The PDK used here is ASAP7 with modified .lib files: the timing, capacitance and power values were changed, while the .lef, .gds and wire RC files are unchanged. All results below are for the modified .lib, and differ from what the original PDK gives.

[config.mk]
export PLATFORM = asap7
export DESIGN_NAME = control_unit
export DESIGN_NICKNAME = d
export VERILOG_FILES = /design/src/rtl/control_unit.sv
export SDC_FILE = /design/constraint.sdc
export NUM_CORES = 1
export LEC_CHECK = 0
export BUFFER_PORTS_ARGS = -buffer_cell BUFx2_ASAP7_75t_R
export CORE_UTILIZATION = 54
export CORNER = TC
export CTS_CLUSTER_DIAMETER = 5
export DETAILED_ROUTE_END_ITERATION = 10
export PLACE_DENSITY = 0.95
export SYNTH_ARGS = -nofsm -noshare
export SYNTH_HDL_FRONTEND = slang
export SYNTH_SLANG_ARGS = --single-unit
export TC_NLDM_LIB_FILES = /design/modified/asap7sc7p5t_AO_RVT_TT_nldm_211120.lib /design/modified/asap7sc7p5t_INVBUF_RVT_TT_nldm_220122.lib /design/modified/asap7sc7p5t_OA_RVT_TT_nldm_211120.lib /design/modified/asap7sc7p5t_SIMPLE_RVT_TT_nldm_211120.lib /design/modified/asap7sc7p5t_SEQ_RVT_TT_nldm_220123.lib
[constraint.sdc]
# times in ps, capacitances in fF
create_clock -name clk -period 550 [get_ports clk]
set_input_delay 55 -clock clk [delete_from_list [all_inputs] [get_ports clk]]
set_output_delay 55 -clock clk [all_outputs]
set_load 1 [all_outputs]
[src/rtl/control_unit.sv]
// Multi-cycle control unit: fetch/decode/execute sequencer driving a small
// register-file + data-memory datapath. Datapath outputs depend only on state and IR.
module control_unit #(
    parameter int PC_WIDTH = 7
) (
    input  logic                clk,
    input  logic                rst_n,
    input  logic [15:0]         instr_data,
    output logic [PC_WIDTH-1:0] pc_addr,
    output logic [15:0]         ir_out,
    output logic [3:0]          state_out,
    output logic [7:0]          d_addr,
    output logic                d_wr,
    output logic                rf_sel,
    output logic                rf_w_en,
    output logic [3:0]          write_addr,
    output logic [3:0]          rd_addr_a,
    output logic [3:0]          rd_addr_b,
    output logic [2:0]          alu_sel
);

    localparam logic [3:0] S_INIT   = 4'd0;
    localparam logic [3:0] S_FETCH  = 4'd1;
    localparam logic [3:0] S_DECODE = 4'd2;
    localparam logic [3:0] S_NOOP   = 4'd3;
    localparam logic [3:0] S_LOAD_A = 4'd4;
    localparam logic [3:0] S_LOAD_B = 4'd5;
    localparam logic [3:0] S_STORE  = 4'd6;
    localparam logic [3:0] S_ADD    = 4'd7;
    localparam logic [3:0] S_SUB    = 4'd8;
    localparam logic [3:0] S_HALT   = 4'd9;

    logic [3:0]          state_q, state_d;
    logic [PC_WIDTH-1:0] pc_q, pc_d;
    logic [15:0]         ir_q, ir_d;

    always_comb begin
        state_d = state_q;
        pc_d    = pc_q;
        ir_d    = ir_q;
        case (state_q)
            S_INIT: begin
                pc_d    = '0;
                state_d = S_FETCH;
            end
            S_FETCH: begin
                ir_d    = instr_data;
                pc_d    = pc_q + PC_WIDTH'(1);
                state_d = S_DECODE;
            end
            S_DECODE: begin
                // Decode from the latched IR so the memory bus is free during DECODE.
                case (ir_q[15:12])
                    4'd1:    state_d = S_LOAD_A;
                    4'd2:    state_d = S_STORE;
                    4'd3:    state_d = S_ADD;
                    4'd4:    state_d = S_SUB;
                    4'd5:    state_d = S_HALT;
                    default: state_d = S_NOOP;
                endcase
            end
            S_LOAD_A: state_d = S_LOAD_B;
            S_HALT:   state_d = S_HALT;
            default:  state_d = S_FETCH;
        endcase
    end

    always_ff @(posedge clk or negedge rst_n) begin
        if (!rst_n) begin
            state_q <= S_INIT;
            pc_q    <= '0;
            ir_q    <= '0;
        end else begin
            state_q <= state_d;
            pc_q    <= pc_d;
            ir_q    <= ir_d;
        end
    end

    // Reset clears state and IR asynchronously, so every derived output is zero at once.
    always_comb begin
        d_addr  = 8'd0;
        d_wr    = 1'b0;
        rf_sel  = 1'b0;
        rf_w_en = 1'b0;
        alu_sel = 3'd0;
        case (state_q)
            S_LOAD_A: begin
                d_addr = ir_q[11:4];
                rf_sel = 1'b1;
            end
            S_LOAD_B: begin
                d_addr  = ir_q[11:4];
                rf_sel  = 1'b1;
                rf_w_en = 1'b1;
            end
            S_STORE: begin
                d_addr = ir_q[7:0];
                d_wr   = 1'b1;
            end
            S_ADD: begin
                alu_sel = 3'd1;
                rf_w_en = 1'b1;
            end
            S_SUB: begin
                alu_sel = 3'd2;
                rf_w_en = 1'b1;
            end
            default: ;
        endcase
    end

    assign pc_addr    = pc_q;
    assign ir_out     = ir_q;
    assign state_out  = state_q;
    assign write_addr = ir_q[3:0];
    assign rd_addr_a  = ir_q[11:8];
    assign rd_addr_b  = ir_q[7:4];

endmodule
[asap7_excerpts/config.mk]
# Excerpt of asap7/config.mk
# A value set with ?= is a default, which the design's own settings replace.
export DONT_USE_CELLS          = *x1p*_ASAP7* *xp*_ASAP7*
export DONT_USE_CELLS          += SDF* ICG*
export IO_PLACER_H             ?= M4
export IO_PLACER_V             ?= M5
export MIN_ROUTING_LAYER       ?= M2
export MIN_CLK_ROUTING_LAYER   ?= M4
export MAX_ROUTING_LAYER       ?= M7
[asap7_excerpts/tech.lef]
# Excerpt of asap7/lef/asap7_tech_1x_201209.lef
LAYER M2
  TYPE ROUTING ;
  DIRECTION HORIZONTAL ;
  WIDTH 0.018 ;
  PITCH 0.045 0.036 ;
END M2
LAYER M3
  TYPE ROUTING ;
  DIRECTION VERTICAL ;
  PITCH 0.036 ;
  WIDTH 0.018 ;
END M3
LAYER M4
  TYPE ROUTING ;
  DIRECTION HORIZONTAL ;
  PITCH 0.048 ;
  WIDTH 0.024 ;
END M4
LAYER M5
  TYPE ROUTING ;
  DIRECTION VERTICAL ;
  PITCH 0.048 ;
  WIDTH 0.024 ;
END M5
LAYER M6
  TYPE ROUTING ;
  DIRECTION HORIZONTAL ;
  PITCH 0.064 ;
  WIDTH 0.032 ;
END M6
LAYER M7
  TYPE ROUTING ;
  DIRECTION VERTICAL ;
  PITCH 0.064 ;
  WIDTH 0.032 ;
  TYPE ROUTING ;
  DIRECTION VERTICAL ;
END M7
# Excerpt of asap7/lef/asap7sc7p5t_28_R_1x_220121a.lef
SITE asap7sc7p5t
  CLASS CORE ;
  SIZE 0.054 BY 0.270 ;
END asap7sc7p5t
[asap7_excerpts/setRC.tcl]
# Excerpt of asap7/setRC.tcl
# Resistance in kohm and capacitance in fF, per um of wire. Final timing uses extracted values instead.
set_layer_rc -layer M2 -resistance 4.62311E-02 -capacitance 1.84542E-01
set_layer_rc -layer M3 -resistance 3.63251E-02 -capacitance 1.53955E-01
set_layer_rc -layer M4 -resistance 2.03083E-02 -capacitance 1.89434E-01
set_layer_rc -layer M5 -resistance 1.93005E-02 -capacitance 1.71593E-01
set_layer_rc -layer M6 -resistance 1.18619E-02 -capacitance 1.76146E-01
set_layer_rc -layer M7 -resistance 1.25311E-02 -capacitance 1.47030E-01
set_wire_rc -signal -resistance 3.23151E-02 -capacitance 1.73323E-01
set_wire_rc -clock -resistance 5.13971E-02 -capacitance 1.44549E-01
[asap7_excerpts/modified/cells.lib]
/* modified .lib (not the original values) */
/* An excerpt, not the whole library; the values are the modified ones that the flow read. Cells:
   for some kinds of gate, the type with the most total area after synthesis (run 1). It also covers
   part of the worst setup path after layout (run 1). Some of that path's arcs have their delay
   table, with only the index points near the path's slews and loads. Of an arc's conditions, only
   those that set its delay on the path are kept. The other tables are samples, cut to their first
   index points. All files have the units and conditions of the first. Other cells, attributes and
   tables are omitted. */
/* /design/modified/asap7sc7p5t_AO_RVT_TT_nldm_211120.lib (modified) */
library (asap7sc7p5t_AO_RVT_TT_nldm_211120) {
  delay_model : table_lookup;
  capacitive_load_unit (1,ff);
  leakage_power_unit : "1pW";
  time_unit : "1ps";
  voltage_unit : "1V";
  input_threshold_pct_fall : 50;
  input_threshold_pct_rise : 50;
  nom_voltage : 0.7;
  output_threshold_pct_fall : 50;
  output_threshold_pct_rise : 50;
  slew_lower_threshold_pct_fall : 10;
  slew_lower_threshold_pct_rise : 10;
  slew_upper_threshold_pct_fall : 90;
  slew_upper_threshold_pct_rise : 90;
  lu_table_template (delay_template_7x7_x1) {
    variable_1 : input_net_transition;
    variable_2 : total_output_net_capacitance;
  }
  power_lut_template (power_template_7x7_x1) {
    variable_1 : input_transition_time;
    variable_2 : total_output_net_capacitance;
  }
  cell (AO21x1_ASAP7_75t_R) {
    area : 0.08748;
    leakage_power () {
      value : 65.5198;
    }
    pin (Y) {
      direction : output;
      function : "(A1 * A2) + (B)";
      internal_power () {
        related_pin : "B";
        when : "(!A1 * !A2)";
        rise_power (power_template_7x7_x1) {
          index_1 ("5, 10");
          index_2 ("0.72, 1.44, 2.88");
          values ( \
            "0.108147, 0.112485, 0.116036", \
            "0.103696, 0.107789, 0.11147" \
          );
        }
      }
    }
    pin (A1) {
      direction : input;
      capacitance : 0.45038;
    }
    pin (A2) {
      direction : input;
      capacitance : 0.461716;
    }
    pin (B) {
      direction : input;
      capacitance : 0.462297;
    }
  }
  cell (AO32x1_ASAP7_75t_R) {
    area : 0.11664;
    pin (Y) {
      direction : output;
      function : "(A1 * A2 * A3) + (B1 * B2)";
      timing () {
        related_pin : "B1";
        timing_sense : positive_unate;
        timing_type : combinational;
        when : "(A1 * A2 * !A3 * B2)";
        cell_rise (delay_template_7x7_x1) {
          index_1 ("20, 40");
          index_2 ("0.72, 1.44");
          values ( \
            "26.668, 30.4735", \
            "32.0846, 35.9658" \
          );
        }
      }
    }
    pin (A1) {
      direction : input;
      capacitance : 0.406943;
    }
    pin (A2) {
      direction : input;
      capacitance : 0.337666;
    }
    pin (A3) {
      direction : input;
      capacitance : 0.376915;
    }
    pin (B1) {
      direction : input;
      capacitance : 0.358871;
    }
    pin (B2) {
      direction : input;
      capacitance : 0.324918;
    }
  }
}
/* /design/modified/asap7sc7p5t_INVBUF_RVT_TT_nldm_220122.lib (modified) */
library (asap7sc7p5t_INVBUF_RVT_TT_nldm_211120) {
  lu_table_template (delay_template_7x7_x1) {
    variable_1 : input_net_transition;
    variable_2 : total_output_net_capacitance;
  }
  power_lut_template (power_template_7x7_x1) {
    variable_1 : input_transition_time;
    variable_2 : total_output_net_capacitance;
  }
  cell (BUFx2_ASAP7_75t_R) {
    area : 0.0729;
    leakage_power () {
      value : 102.319;
    }
    pin (Y) {
      direction : output;
      function : "A";
      timing () {
        related_pin : "A";
        timing_sense : positive_unate;
        timing_type : combinational;
        cell_rise (delay_template_7x7_x1) {
          index_1 ("10, 20");
          index_2 ("1.44, 2.88");
          values ( \
            "19.317, 22.6678", \
            "22.6519, 26.0253" \
          );
        }
      }
      internal_power () {
        related_pin : "A";
        rise_power (power_template_7x7_x1) {
          index_1 ("5, 10, 20");
          index_2 ("1.44, 2.88");
          values ( \
            "0.238096, 0.249482", \
            "0.233103, 0.243544", \
            "0.222709, 0.229374" \
          );
        }
      }
    }
    pin (A) {
      direction : input;
      capacitance : 0.550307;
    }
  }
  cell (INVx1_ASAP7_75t_R) {
    area : 0.04374;
    leakage_power () {
      value : 37.8575;
    }
    pin (Y) {
      direction : output;
      function : "!A";
    }
    pin (A) {
      direction : input;
      capacitance : 0.508341;
    }
  }
  cell (INVx3_ASAP7_75t_R) {
    area : 0.0729;
    pin (Y) {
      direction : output;
      function : "!A";
      timing () {
        related_pin : "A";
        timing_sense : negative_unate;
        timing_type : combinational;
        cell_rise (delay_template_7x7_x1) {
          index_1 ("20, 40, 80");
          index_2 ("2.88, 5.76");
          values ( \
            "13.4961, 18.2873", \
            "18.2783, 24.8287", \
            "24.7136, 33.7156" \
          );
        }
      }
    }
    pin (A) {
      direction : input;
      capacitance : 1.44883;
    }
  }
  cell (INVx4_ASAP7_75t_R) {
    area : 0.08748;
    pin (Y) {
      direction : output;
      function : "!A";
      timing () {
        related_pin : "A";
        timing_sense : negative_unate;
        timing_type : combinational;
        cell_fall (delay_template_7x7_x1) {
          index_1 ("80, 160");
          index_2 ("11.52, 23.04");
          values ( \
            "35.0366, 50.1839", \
            "46.6587, 67.3202" \
          );
        }
      }
    }
    pin (A) {
      direction : input;
      capacitance : 1.91589;
    }
  }
}
/* /design/modified/asap7sc7p5t_OA_RVT_TT_nldm_211120.lib (modified) */
library (asap7sc7p5t_OA_RVT_TT_nldm_211120) {
  lu_table_template (delay_template_7x7_x1) {
    variable_1 : input_net_transition;
    variable_2 : total_output_net_capacitance;
  }
  cell (OAI21x1_ASAP7_75t_R) {
    area : 0.11664;
    leakage_power () {
      value : 56.034;
    }
    pin (Y) {
      direction : output;
      function : "(!A1 * !A2) + (!B)";
      timing () {
        related_pin : "A1";
        timing_sense : negative_unate;
        timing_type : combinational;
        cell_rise (delay_template_7x7_x1) {
          index_1 ("5, 10");
          index_2 ("0.72, 1.44, 2.88");
          values ( \
            "8.16196, 10.4133, 14.8814", \
            "9.36039, 11.6343, 16.1306" \
          );
        }
      }
    }
    pin (A1) {
      direction : input;
      capacitance : 1.16802;
    }
    pin (A2) {
      direction : input;
      capacitance : 1.00012;
    }
    pin (B) {
      direction : input;
      capacitance : 1.31322;
    }
  }
}
/* /design/modified/asap7sc7p5t_SIMPLE_RVT_TT_nldm_211120.lib (modified) */
library (asap7sc7p5t_SIMPLE_RVT_TT_nldm_211120) {
  lu_table_template (delay_template_7x7_x1) {
    variable_1 : input_net_transition;
    variable_2 : total_output_net_capacitance;
  }
  cell (AND3x1_ASAP7_75t_R) {
    area : 0.08748;
    leakage_power () {
      value : 40.304;
    }
    pin (Y) {
      direction : output;
      function : "(A * B * C)";
      timing () {
        related_pin : "A";
        timing_sense : positive_unate;
        timing_type : combinational;
        cell_rise (delay_template_7x7_x1) {
          index_1 ("5, 10, 20");
          index_2 ("0.72, 1.44");
          values ( \
            "14.2371, 16.6956", \
            "15.0794, 17.5687", \
            "16.9423, 19.3601" \
          );
        }
      }
    }
    pin (A) {
      direction : input;
      capacitance : 0.678218;
    }
    pin (B) {
      direction : input;
      capacitance : 0.635967;
    }
    pin (C) {
      direction : input;
      capacitance : 0.635133;
    }
  }
  cell (NAND2x1_ASAP7_75t_R) {
    area : 0.08748;
    leakage_power () {
      value : 35.5818;
    }
    pin (Y) {
      direction : output;
      function : "(!A) + (!B)";
      timing () {
        related_pin : "A";
        timing_sense : negative_unate;
        timing_type : combinational;
        cell_rise (delay_template_7x7_x1) {
          index_1 ("5, 10, 20");
          index_2 ("0.72, 1.44");
          values ( \
            "9.02808, 11.6069", \
            "10.5205, 13.184", \
            "13.7031, 16.3164" \
          );
        }
      }
    }
    pin (A) {
      direction : input;
      capacitance : 0.970379;
    }
    pin (B) {
      direction : input;
      capacitance : 0.970524;
    }
  }
  cell (NOR2x1_ASAP7_75t_R) {
    area : 0.08748;
    leakage_power () {
      value : 41.852;
    }
    pin (Y) {
      direction : output;
      function : "(!A * !B)";
      timing () {
        related_pin : "A";
        timing_sense : negative_unate;
        timing_type : combinational;
        cell_rise (delay_template_7x7_x1) {
          index_1 ("5, 10");
          index_2 ("0.72, 1.44, 2.88");
          values ( \
            "6.83716, 8.90402, 12.9758", \
            "7.94484, 10.028, 14.1209" \
          );
        }
      }
    }
    pin (A) {
      direction : input;
      capacitance : 1.07146;
    }
    pin (B) {
      direction : input;
      capacitance : 1.08838;
    }
  }
  cell (OR4x1_ASAP7_75t_R) {
    area : 0.10206;
    leakage_power () {
      value : 43.5252;
    }
    pin (Y) {
      direction : output;
      function : "(A) + (B) + (C) + (D)";
      timing () {
        related_pin : "B";
        timing_sense : positive_unate;
        timing_type : combinational;
        cell_fall (delay_template_7x7_x1) {
          index_1 ("20, 40, 80, 160");
          index_2 ("1.44, 2.88");
          values ( \
            "50.3411, 58.3203", \
            "55.9396, 63.9679", \
            "64.9307, 73.1924", \
            "78.7508, 87.3439" \
          );
        }
      }
    }
    pin (A) {
      direction : input;
      capacitance : 0.721372;
    }
    pin (B) {
      direction : input;
      capacitance : 0.667745;
    }
    pin (C) {
      direction : input;
      capacitance : 0.66281;
    }
    pin (D) {
      direction : input;
      capacitance : 0.686351;
    }
  }
  cell (TIEHIx1_ASAP7_75t_R) {
    area : 0.04374;
    leakage_power () {
      value : 0.640088;
    }
    pin (H) {
      direction : output;
      function : "1";
    }
  }
  cell (XOR2x2_ASAP7_75t_R) {
    area : 0.16038;
    leakage_power () {
      value : 184.257;
    }
    pin (Y) {
      direction : output;
      function : "(A * !B) + (!A * B)";
      timing () {
        related_pin : "A";
        timing_sense : positive_unate;
        timing_type : combinational;
        when : "!B";
        cell_rise (delay_template_7x7_x1) {
          index_1 ("5, 10");
          index_2 ("1.44, 2.88");
          values ( \
            "20.6056, 24.1002", \
            "21.6847, 25.1769" \
          );
        }
      }
    }
    pin (A) {
      direction : input;
      capacitance : 0.994504;
    }
    pin (B) {
      direction : input;
      capacitance : 1.04979;
    }
  }
}
/* /design/modified/asap7sc7p5t_SEQ_RVT_TT_nldm_220123.lib (modified) */
library (asap7sc7p5t_SEQ_RVT_TT_nldm_220123) {
  lu_table_template (delay_template_7x7) {
    variable_1 : input_net_transition;
    variable_2 : total_output_net_capacitance;
  }
  power_lut_template (passive_power_template_7x1) {
    variable_1 : input_transition_time;
  }
  cell (DFFASRHQNx1_ASAP7_75t_R) {
    area : 0.37908;
    leakage_power () {
      value : 178.904;
    }
    pin (QN) {
      direction : output;
      function : "IQN";
      timing () {
        related_pin : "CLK";
        timing_sense : non_unate;
        timing_type : rising_edge;
        cell_rise (delay_template_7x7) {
          index_1 ("40, 80");
          index_2 ("2.88, 5.76, 11.52");
          values ( \
            "81.7214, 96.9571, 123.174", \
            "90.2561, 105.492, 131.728" \
          );
        }
      }
    }
    pin (CLK) {
      direction : input;
      capacitance : 0.421238;
      internal_power () {
        when : "(!D * !RESETN * !SETN * !QN)";
        rise_power (passive_power_template_7x1) {
          index_1 ("5, 10");
          values ( \
            "0.272354, 0.26939" \
          );
        }
      }
    }
    pin (D) {
      direction : input;
      capacitance : 0.511128;
    }
    pin (RESETN) {
      direction : input;
      capacitance : 0.673209;
    }
    pin (SETN) {
      direction : input;
      capacitance : 0.9823;
    }
    ff (IQN,IQNN) {
      clear : "!SETN";
      clocked_on : "CLK";
      next_state : "!D";
      preset : "!RESETN";
    }
  }
}
Results with the modified .lib:
## The excerpt's cells in the synthesized netlist (run 1)

Cells by type:

| cell | number | area of all instances (µm²) |
|---|---|---|
| DFFASRHQNx1 | 27 | 10.235 |
| AO21x1 | 27 | 2.362 |
| BUFx2 | 27 | 1.968 |
| AND3x1 | 21 | 1.837 |
| INVx1 | 26 | 1.137 |
| AO32x1 | 8 | 0.933 |
| OAI21x1 | 3 | 0.350 |
| OR4x1 | 3 | 0.306 |
| NAND2x1 | 3 | 0.262 |
| NOR2x1 | 2 | 0.175 |
| XOR2x2 | 1 | 0.160 |
| INVx3 | 2 | 0.146 |
| INVx4 | 1 | 0.087 |
| TIEHIx1 | 1 | 0.044 |
| other types (16) | 28 | 2.872 |
| all cells | 180 | 22.876 |

## Worst setup path after layout (run 1), arc by arc

Loads are pin plus wire capacitance. Wire resistance can move a delay away from a plain table lookup.

- Path type: register to output
- Launch clock arrival: 49.7 ps

Arcs:

| cell | timing arc | transitions | wire delay to the input (ps) | input transition (ps) | load capacitance (fF) | cell delay (ps) | arrival at the output (ps) |
|---|---|---|---|---|---|---|---|
| DFFASRHQNx1 | CLK to QN | rise to rise | 0.0 | 40.5 | 9.40 | 113.3 | 163.1 |
| INVx4 | A to Y | rise to fall | 0.5 | 105.0 | 20.18 | 48.6 | 212.2 |
| OR4x1 | B to Y | fall to fall | 3.8 | 70.9 | 1.48 | 63.1 | 279.1 |
| INVx3 | A to Y | fall to rise | 0.1 | 25.8 | 5.01 | 18.4 | 297.7 |
| AO32x1 | B1 to Y | rise to rise | 1.0 | 23.6 | 0.81 | 28.1 | 326.8 |
| BUFx2 | A to Y | rise to rise | 0.1 | 15.4 | 1.33 | 20.8 | 347.7 |

- Data arrival time: 347.8 ps
- Required time: 495.0 ps
- Slack: 147.2 ps

Results with the modified .lib:
==> results.py, run 1 <==
metrics = {
    "final_layout": {
        "final_common_cell": "BUFx2",
        "drive_gt1_frac": 0.3454,
        "fin_nets": 268,
        "regArea_um2": 10.24,
        "syn_to_final_growth_pct": 23.71,
        "fin_area_um2": 28.30,
        "stdcell_count": 295,
        "num_antenna_cells": 0,
        "multiInputGateArea_um2": 8.719,
        "fillerInstances": 216,
        "layout_common_cells": "72 x BUFx2, 27 x INVx1, 27 x AO21x1, 27 x DFFASRHQNx1, 27 x TIEHIx1",
    },
    "route": {
        "wire_per_inst_um": 1.678,
        "wl_um": 495,
        "routed-wl-m3_um": 222,
        "dr.pass1.iters": 2,
        "post-route-drc-count": 0,
        "ant_nets": 0,
        "num_vias": 1836,
        "vias_per_cell": 6.224,
        "m2Wirelength_um": 158,
        "drt-initial-drc-count": 52,
        "wl_m4_um": 82,
    },
    "yosys": {
        "yosys_register_bits": 27,
        "synth.distinct_cells": 30,
        "synth_seq_area_share": 0.4474,
        "synth_top_area_frac": 0.4474,
        "synth.largest_area_cell": "DFFASRHQNx1",
        "synth_area_um2": 22.88,
        "ys.flop_type": "DFFASRHQNx1",
        "avgSynthCellArea_um2": 0.1271,
        "synth_warnings": 1,
        "async_reset_ff_frac": 1.000,
        "synthTopCellsByArea": "DFFASRHQNx1 45%, AO21x1 10%, BUFx2 8.6%",
        "synthCells": 180,
    },
    "timing": {
        "hold_viol": 0,
        "rsz0062_at_grt": "no",
        "post-route-min-period_ps": 402.8,
        "max_freq_mhz": 2483,
        "slew_violations": 0,
        "worstMarginPinSlew_ps": 124.1,
        "setup_violations": 0,
        "setup_tns_ps": 0,
        "post-route-period-util": 0.7324,
        "fin_skew_ps": 4.568,
        "slew_headroom": 0.6122,
    },
    "critical_path": {
        "crit_path_end_kind": "primary output",
        "path_buf_inv": 3,
        "ff2ff_setup_slack_ps": 242,
        "reg2regPathDepth": 4,
        "crit_required_ps": 495,
        "critPathKind": "flip-flop to primary output",
        "path_cells": "INVx4 > OR4x1 > INVx3 > AO32x1 > BUFx2",
        "crit_slowest_cell": "DFFASRHQNx1",
        "r2r_end": "pc_addr[4]",
        "path_max_fanout": 26,
        "crit_arrival_ps": 348,
        "path_delay_family": "flip-flops",
        "crit_start": "state_out[0]",
        "cp.depth": 5,
        "r2r_start": "state_out[1]",
        "cp-start-kind": "flip-flop",
        "critPathMaxStageDelay_ps": 113,
    },
    "clock_network": {
        "root_buffer": "BUFx2",
        "clk_pin_slew_ps": 41,
        "clkSinkCount": 27,
        "ctsResizeCount": 0,
        "ctsHoldBuffers": 0,
        "postCtsSetupRepairBufs": 0,
        "numCtsBuffers": 3,
        "cts_tree": "done",
        "clk_latency_ps": 50,
        "cts.path.max_buffers": 2,
        "htreeDepth": 1,
    },
    "floorplan": {
        "num_rows": 23,
        "initial_utilization": 0.5685,
        "core_area_um2": 40.24,
        "dieArea_um2": 72.39,
        "dieWidth_um": 8.508,
        "io_pins": 71,
        "die_h_um": 8.508,
    },
    "grt": {
        "grt_max_degree": 28,
        "grt_pass1_wl_um": 786,
        "grt_overflow_total": 0,
        "grt_usage": 0.08647,
        "grt_pass1_vias": 1802,
    },
    "placement": {
        "finalWeightedCongestion": 0.5208,
        "portBuffers": 69,
        "place_area_um2": 28.04,
        "hpwl_um": 384.9,
        "placed_cells": 291,
    },
    "job": {
        "drv_cap": 0,
    },
    "power": {
        "cellPowerDensity_nw_per_um2": 12310,
        "power_leakage_nw": 12.15,
        "peakVddDrop_mv": 4.378,
    },
    "hold_path": {
        "hold_class": "primary input to async pin",
    },
    "status": {
        "status": "finished, final reports clean",
    },
}
==> cell type report <==
class                      instances  share of cell area
tap                               46             0.04740
clock buffer                       3            0.007728
timing repair buffer              69              0.1777
clock inverter                     1            0.001546
sequential                        27              0.3617
multi-input combinational         90              0.3081
tie                               28             0.04328
inverter                          31             0.05255
==> power breakdown <==
part           internal (W)  total (W)  switching [W]
Sequential        0.0000906   0.000117      0.0000269
Combinational      0.000111   0.000207      0.0000958
Clock            0.00000817  0.0000236      0.0000154
==> Yosys cell counts (2+ instances only) <==
library cell / n
OR3x1: 3
DFFASRHQNx1: 27
OAI21x1: 3
OR4x1: 3
INVx1: 26
AND4x1: 5
NAND2x1: 3
INVx3: 2
AO32x1: 8
AOI21x1: 2
NOR2x1: 2
AND3x1: 21
AO21x1: 27
OA21x2: 3
INVx2: 2
BUFx3: 2
AND2x2: 2
BUFx2: 27
==> worst register-to-register path, stage delays in order (launching register included) <==
cell         delay (ps)
DFFASRHQNx1         123
AND3x1               69
NAND2x1              61
OAI21x1              21
OA21x2               19
==> registers in the layout, indices dropped and copies added, names as in the netlist <==
register,flops
ir_out,16
pc_addr,7
state_out,4
==> metrics by stage <==
step,setup WS [ps],power (W),utilization,hold slack (ps)
finish,147.2,0.0003482,0.7033,8.403
global route,134.1,0.0003625,0.7033,9.902
CTS,148.4,0.0003493,0.7033,11.04
detailed placement,212.8,0.0003271,0.6967,74.25
global placement,217.9,0.0003236,0.6967,73.89
floorplan,279.0,0.0002885,-,32.14
==> cells by family (layout without fill, tap and decap cells) <==
group / after synthesis / after routing / synth area share
xor gates and xnor gates: 1 / 1 / 0.007011
buffers and inverters: 61 / 104 / 0.1676
and+or+nand+nor: 43 / 43 / 0.1753
DFF: 27 / 27 / 0.4474
other: 2 / 28 / 0.003824
AOI/OAI and AO/OA: 46 / 46 / 0.1989
==> per-layer routing <==
metal  track usage  part of all wire  up-vias
M2          0.1777              0.32      950
M5         0.02813             0.063        0
M3          0.1703              0.45      153
M7               0                 0        -
M4         0.04943              0.17       35
M1               -                 -      698
M6               0                 0        0
==> worst max path at each step <==
stage                      endpoint  slack [ps]
final                     d_addr[0]         147
after CTS                 d_addr[0]         148
after floorplan           d_addr[4]         279
after global routing      d_addr[2]         134
after global placement    d_addr[4]         218
after detailed placement  d_addr[0]         213
No activity file was read; power rests on OpenSTA's default activity.
==> run 2: changes to the inputs <==
CORE_UTILIZATION = 50   (was 54)
PLACE_DENSITY = 0.9   (was 0.95)
clock period = 410 ps   (was 550 ps; I/O delays follow)
Results with the modified .lib:
==> results.py, run 2 (synthesis results as in run 1) <==
metrics = {
    "status": {
        "status": "finished, final reports clean",
    },
    "timing": {
        "slew_violations": 0,
        "setup_violations": 0,
        "max_freq_mhz": 2851,
        "slew_headroom": 0.6335,
        "setup_tns_ps": 0,
        "rsz0062_at_grt": "no",
        "fin_skew_ps": 6.119,
        "post-route-min-period_ps": 350.8,
        "worstMarginPinSlew_ps": 117.3,
        "hold_viol": 0,
        "post-route-period-util": 0.8556,
    },
    "clock_network": {
        "clkSinkCount": 27,
        "cts_tree": "done",
        "clk_pin_slew_ps": 47,
        "postCtsSetupRepairBufs": 0,
        "clk_latency_ps": 53,
        "htreeDepth": 1,
        "cts.path.max_buffers": 2,
        "numCtsBuffers": 3,
        "ctsResizeCount": 0,
        "root_buffer": "BUFx2",
        "ctsHoldBuffers": 1,
    },
    "route": {
        "vias_per_cell": 6.433,
        "post-route-drc-count": 0,
        "dr.pass1.iters": 3,
        "ant_nets": 0,
        "num_vias": 1930,
        "wire_per_inst_um": 1.730,
        "drt-initial-drc-count": 60,
        "wl_um": 519,
    },
    "final_layout": {
        "num_antenna_cells": 0,
        "final_util": 0.6603,
        "stdcell_count": 300,
        "fillerInstances": 246,
        "final_common_cell": "BUFx2",
        "syn_to_final_growth_pct": 25.24,
        "layout_common_cells": "73 x BUFx2, 27 x AO21x1, 27 x DFFASRHQNx1, 27 x TIEHIx1, 26 x INVx1",
        "drive_gt1_frac": 0.3571,
        "multiInputGateArea_um2": 8.719,
        "fin_nets": 271,
        "regArea_um2": 10.24,
        "largest_register_ffs": 16,
    },
    "floorplan": {
        "dieWidth_um": 8.764,
        "core_area_um2": 43.39,
        "initial_utilization": 0.5272,
        "num_rows": 24,
        "dieArea_um2": 76.81,
        "die_h_um": 8.764,
        "io_pins": 71,
    },
    "power": {
        "p_sw_frac": 0.3977,
        "p_int_w": 0.0002885,
        "power_leakage_nw": 12.42,
        "p_sw_w": 0.0001905,
        "peakVddDrop_mv": 3.543,
        "seq_power_share": 0.328,
        "cellPowerDensity_nw_per_um2": 16720,
        "clkPwrFrac": 0.072,
        "pwr-share-comb": 0.600,
        "power_w": 0.0004790,
    },
    "critical_path": {
        "ff2ff_setup_slack_ps": 118,
        "reg2regPathDepth": 4,
        "path_max_fanout": 15,
        "cp-start-kind": "flip-flop",
        "critPathKind": "flip-flop to primary output",
        "r2r_end": "ir_out[6]",
        "crit_required_ps": 369,
        "crit_arrival_ps": 310,
        "r2r_start": "state_out[0]",
        "crit_path_end_kind": "primary output",
    },
    "hold_path": {
        "hold_class": "primary input to flip-flop",
        "whs_path_depth": 3,
        "min_to": "ir_out[13]",
        "worstHoldStart": "instr_data[13]",
    },
    "placement": {
        "placed_cells": 295,
        "finalWeightedCongestion": 0.5073,
        "portBuffers": 69,
        "hpwl_um": 390.5,
    },
    "grt": {
        "grt_usage": 0.08366,
        "grt_overflow_total": 0,
        "grt_pass1_vias": 1765,
        "grt_pass1_wl_um": 827,
        "grt_max_degree": 28,
    },
    "job": {
        "drv_cap": 0,
    },
}
==> run 2: cell count changes in the layout (fill, tap and decap cells not counted) <==
cell,delta
BUFx3,+2
BUFx2,+1
INVx1,-1
INVx4,+1
==> run 2: critical path, stage by stage, from the launching register on <==
cell and delay (ps):
DFFASRHQNx1 120, OR4x1 69, INVx3 18, AO32x1 28
BUFx2 21
==> run 2: cell type report <==
| class | instances | share of cell area |
|---|---|---|
| Clock inverter | 1 | 0.003053 |
| Inverter | 31 | 0.05191 |
| Clock buffer | 3 | 0.007634 |
| Tie cell | 28 | 0.04275 |
| Sequential cell | 27 | 0.3573 |
| Tap cell | 48 | 0.04885 |
| Timing Repair Buffer | 72 | 0.1842 |
| Multi-Input combinational cell | 90 | 0.3043 |
==> run 2: power by group through the flow <==
| stage | Sequential [W] | Clock [W] | Combinational (W) |
|---|---|---|---|
| global route | 0.000160 | 0.0000366 | 0.000302 |
| detailed placement | 0.000160 | 0 | 0.000287 |
| finish | 0.000157 | 0.0000347 | 0.000287 |
| floorplan | 0.000147 | 0 | 0.000240 |
| global placement | 0.000158 | 0 | 0.000283 |
| CTS | 0.000157 | 0.0000351 | 0.000288 |
==> run 2: routing by layer <==
layer  vias up  track usage  routed length, um
M3         202       0.1633                242
M1         704            -                  -
M2         978       0.1754                160
M6           0            0                  0
M5           0      0.03872                 34
M4          46      0.03378                 81
M7           -            0                  0
==> run 2: stage by stage <==
step / instance area, um2 / setup WS [ps] / hold slack [ps]
global route: 28.65 / 50.49 / 0.2374
floorplan: 24.01 / 153.0 / 18.14
detailed placement: 28.27 / 128.9 / 61.01
CTS: 28.65 / 60.35 / 1.780
finish: 28.65 / 59.20 / 2.263
global placement: 28.27 / 131.8 / 59.31
==> run 2: worst max path at each step <==
| stage | start | endpoint | slack (ps) | depth (start not counted) |
|---|---|---|---|---|
| finish | state_out[1] | d_addr[5] | 59 | 4 |
| detailed placement | state_out[1] | d_addr[2] | 129 | 4 |
| floorplan | state_out[3] | d_addr[4] | 153 | 5 |
| CTS | state_out[1] | d_addr[2] | 60 | 4 |
| global route | state_out[1] | d_addr[0] | 50 | 4 |
| global placement | state_out[1] | d_addr[0] | 132 | 4 |
==> run 3: changes to the inputs <==
CORE_UTILIZATION = 35   (was 50)
PLACE_DENSITY = 0.69   (was 0.9)
Results with the modified .lib:
==> results.py, run 3 (synthesis results as in run 1) <==
metrics = {
    "grt": {
        "grt_usage": 0.06197,
        "grt_pass1_wl_um": 809,
        "grt_overflow_total": 0,
        "grt_pass1_vias": 1775,
        "grt_max_degree": 28,
    },
    "critical_path": {
        "r2r_start": "state_out[1]",
        "critPathKind": "flip-flop to primary output",
        "reg2regPathDepth": 4,
        "cp-start-kind": "flip-flop",
        "crit_required_ps": 369,
        "crit_arrival_ps": 308,
        "ff2ff_setup_slack_ps": 110,
        "r2r_end": "pc_addr[4]",
        "crit_path_end_kind": "primary output",
        "path_max_fanout": 10,
    },
    "timing": {
        "setup_tns_ps": 0,
        "rsz0062_at_grt": "no",
        "fin_ws_ps": 60.73,
        "slew_headroom": 0.6328,
        "post-route-period-util": 0.8519,
        "hold_ws_ps": 3.306,
        "fin_skew_ps": 5.572,
        "setup_violations": 0,
        "slew_violations": 0,
        "post-route-min-period_ps": 349.3,
        "max_freq_mhz": 2863,
        "hold_viol": 0,
        "worstMarginPinSlew_ps": 117.5,
    },
    "floorplan": {
        "initial_utilization": 0.3631,
        "num_rows": 29,
        "dieWidth_um": 10.08,
        "die_h_um": 10.08,
        "core_area_um2": 63.00,
        "io_pins": 71,
        "dieArea_um2": 101.7,
    },
    "route": {
        "ant_nets": 0,
        "drt-initial-drc-count": 29,
        "wire_per_inst_um": 1.676,
        "post-route-drc-count": 0,
        "num_vias": 1856,
        "vias_per_cell": 6.006,
        "wl_um": 518,
        "dr.pass1.iters": 3,
    },
    "power": {
        "power_leakage_nw": 12.28,
        "peakVddDrop_mv": 3.295,
        "power_w": 0.0004705,
        "cellPowerDensity_nw_per_um2": 16330,
    },
    "final_layout": {
        "layout_common_cells": "73 x BUFx2, 27 x INVx1, 27 x AO21x1, 27 x DFFASRHQNx1, 27 x TIEHIx1",
        "largest_register_ffs": 16,
        "stdcell_count": 309,
        "fillerInstances": 384,
        "final_common_cell": "BUFx2",
        "fin_nets": 270,
        "drive_gt1_frac": 0.3506,
        "syn_to_final_growth_pct": 25.94,
        "num_antenna_cells": 0,
    },
    "clock_network": {
        "cts.path.max_buffers": 2,
        "numCtsBuffers": 3,
        "clk_latency_ps": 52,
        "cts_tree": "done",
        "ctsResizeCount": 0,
        "root_buffer": "BUFx2",
        "clkSinkCount": 27,
        "clk_pin_slew_ps": 45,
        "htreeDepth": 1,
    },
    "hold_path": {
        "min_to": "ir_out[12]",
        "whs_path_depth": 3,
        "worstHoldStart": "instr_data[12]",
        "hold_class": "primary input to flip-flop",
    },
    "placement": {
        "pre_cts_ws_ps": 117.3,
        "finalWeightedCongestion": 0.5194,
        "placed_cells": 304,
        "hpwl_um": 394.8,
        "portBuffers": 69,
    },
    "job": {
        "drv_cap": 0,
    },
    "status": {
        "status": "finished, final reports clean",
    },
}
## run 3: cell types whose count changed in the layout (fill, tap and decap cells not counted), sizes merged
cell / previous run / this run
BUF: 75 / 74
## run 3: cell type report
class	instances	area (um2)	share of cell area
multi-input combinational	90	8.719	0.3026
clock buffer	3	0.2187	0.007591
tap	58	1.691	0.05870
clock inverter	1	0.04374	0.001518
tie	28	1.225	0.04251
timing repair buffer	71	5.190	0.1802
inverter	31	1.487	0.05162
sequential	27	10.24	0.3553
## run 3: worst max-delay path by stage
| stage | startpoint | endpoint | slack (ps) |
|---|---|---|---|
| after floorplan | state_out[3] | d_addr[4] | 153 |
| after global routing | state_out[1] | d_addr[2] | 49 |
| final | state_out[0] | d_addr[0] | 61 |
| after detailed placement | state_out[1] | pc_addr[4] | 117 |
| after global placement | state_out[1] | pc_addr[4] | 120 |
| after CTS | state_out[1] | d_addr[0] | 61 |
## run 3: worst max-delay path, stage by stage, from the launching register on
cell and delay [ps]:
DFFASRHQNx1 119, INVx4 16, OR4x1 51, INVx3 18
AO32x1 29, BUFx2 21
## run 3: repair_timing
item                                   in CTS  in global routing
setup buffers                               0                  0
endpoints found under the hold margin      22                  0
hold buffers                                1                  0
## run 3: layer usage
metal  track usage  wire, um  vias up
M7               0         0        -
M4         0.03569        68       35
M6               0         0        0
M2          0.1279       185      990
M3          0.1229       242      129
M1               -         -      702
M5         0.01733        22        0
## run 3: power by group
group,switching (W),internal [W]
Clock,0.0000221,0.0000110
Sequential,0.0000356,0.000121
Combinational,0.000128,0.000152
Total,0.000186,0.000285
## run 3: per-stage QoR
| stage | instance area, um2 | util |
|---|---|---|
| 6_report | 28.81 | 0.4573 |
| 3_5_place_dp | 28.47 | 0.4520 |
| 4_1_cts | 28.81 | 0.4573 |
| 2_1_floorplan | 24.01 | - |
| 3_3_place_gp | 28.47 | 0.4520 |
| 5_1_grt | 28.81 | 0.4573 |
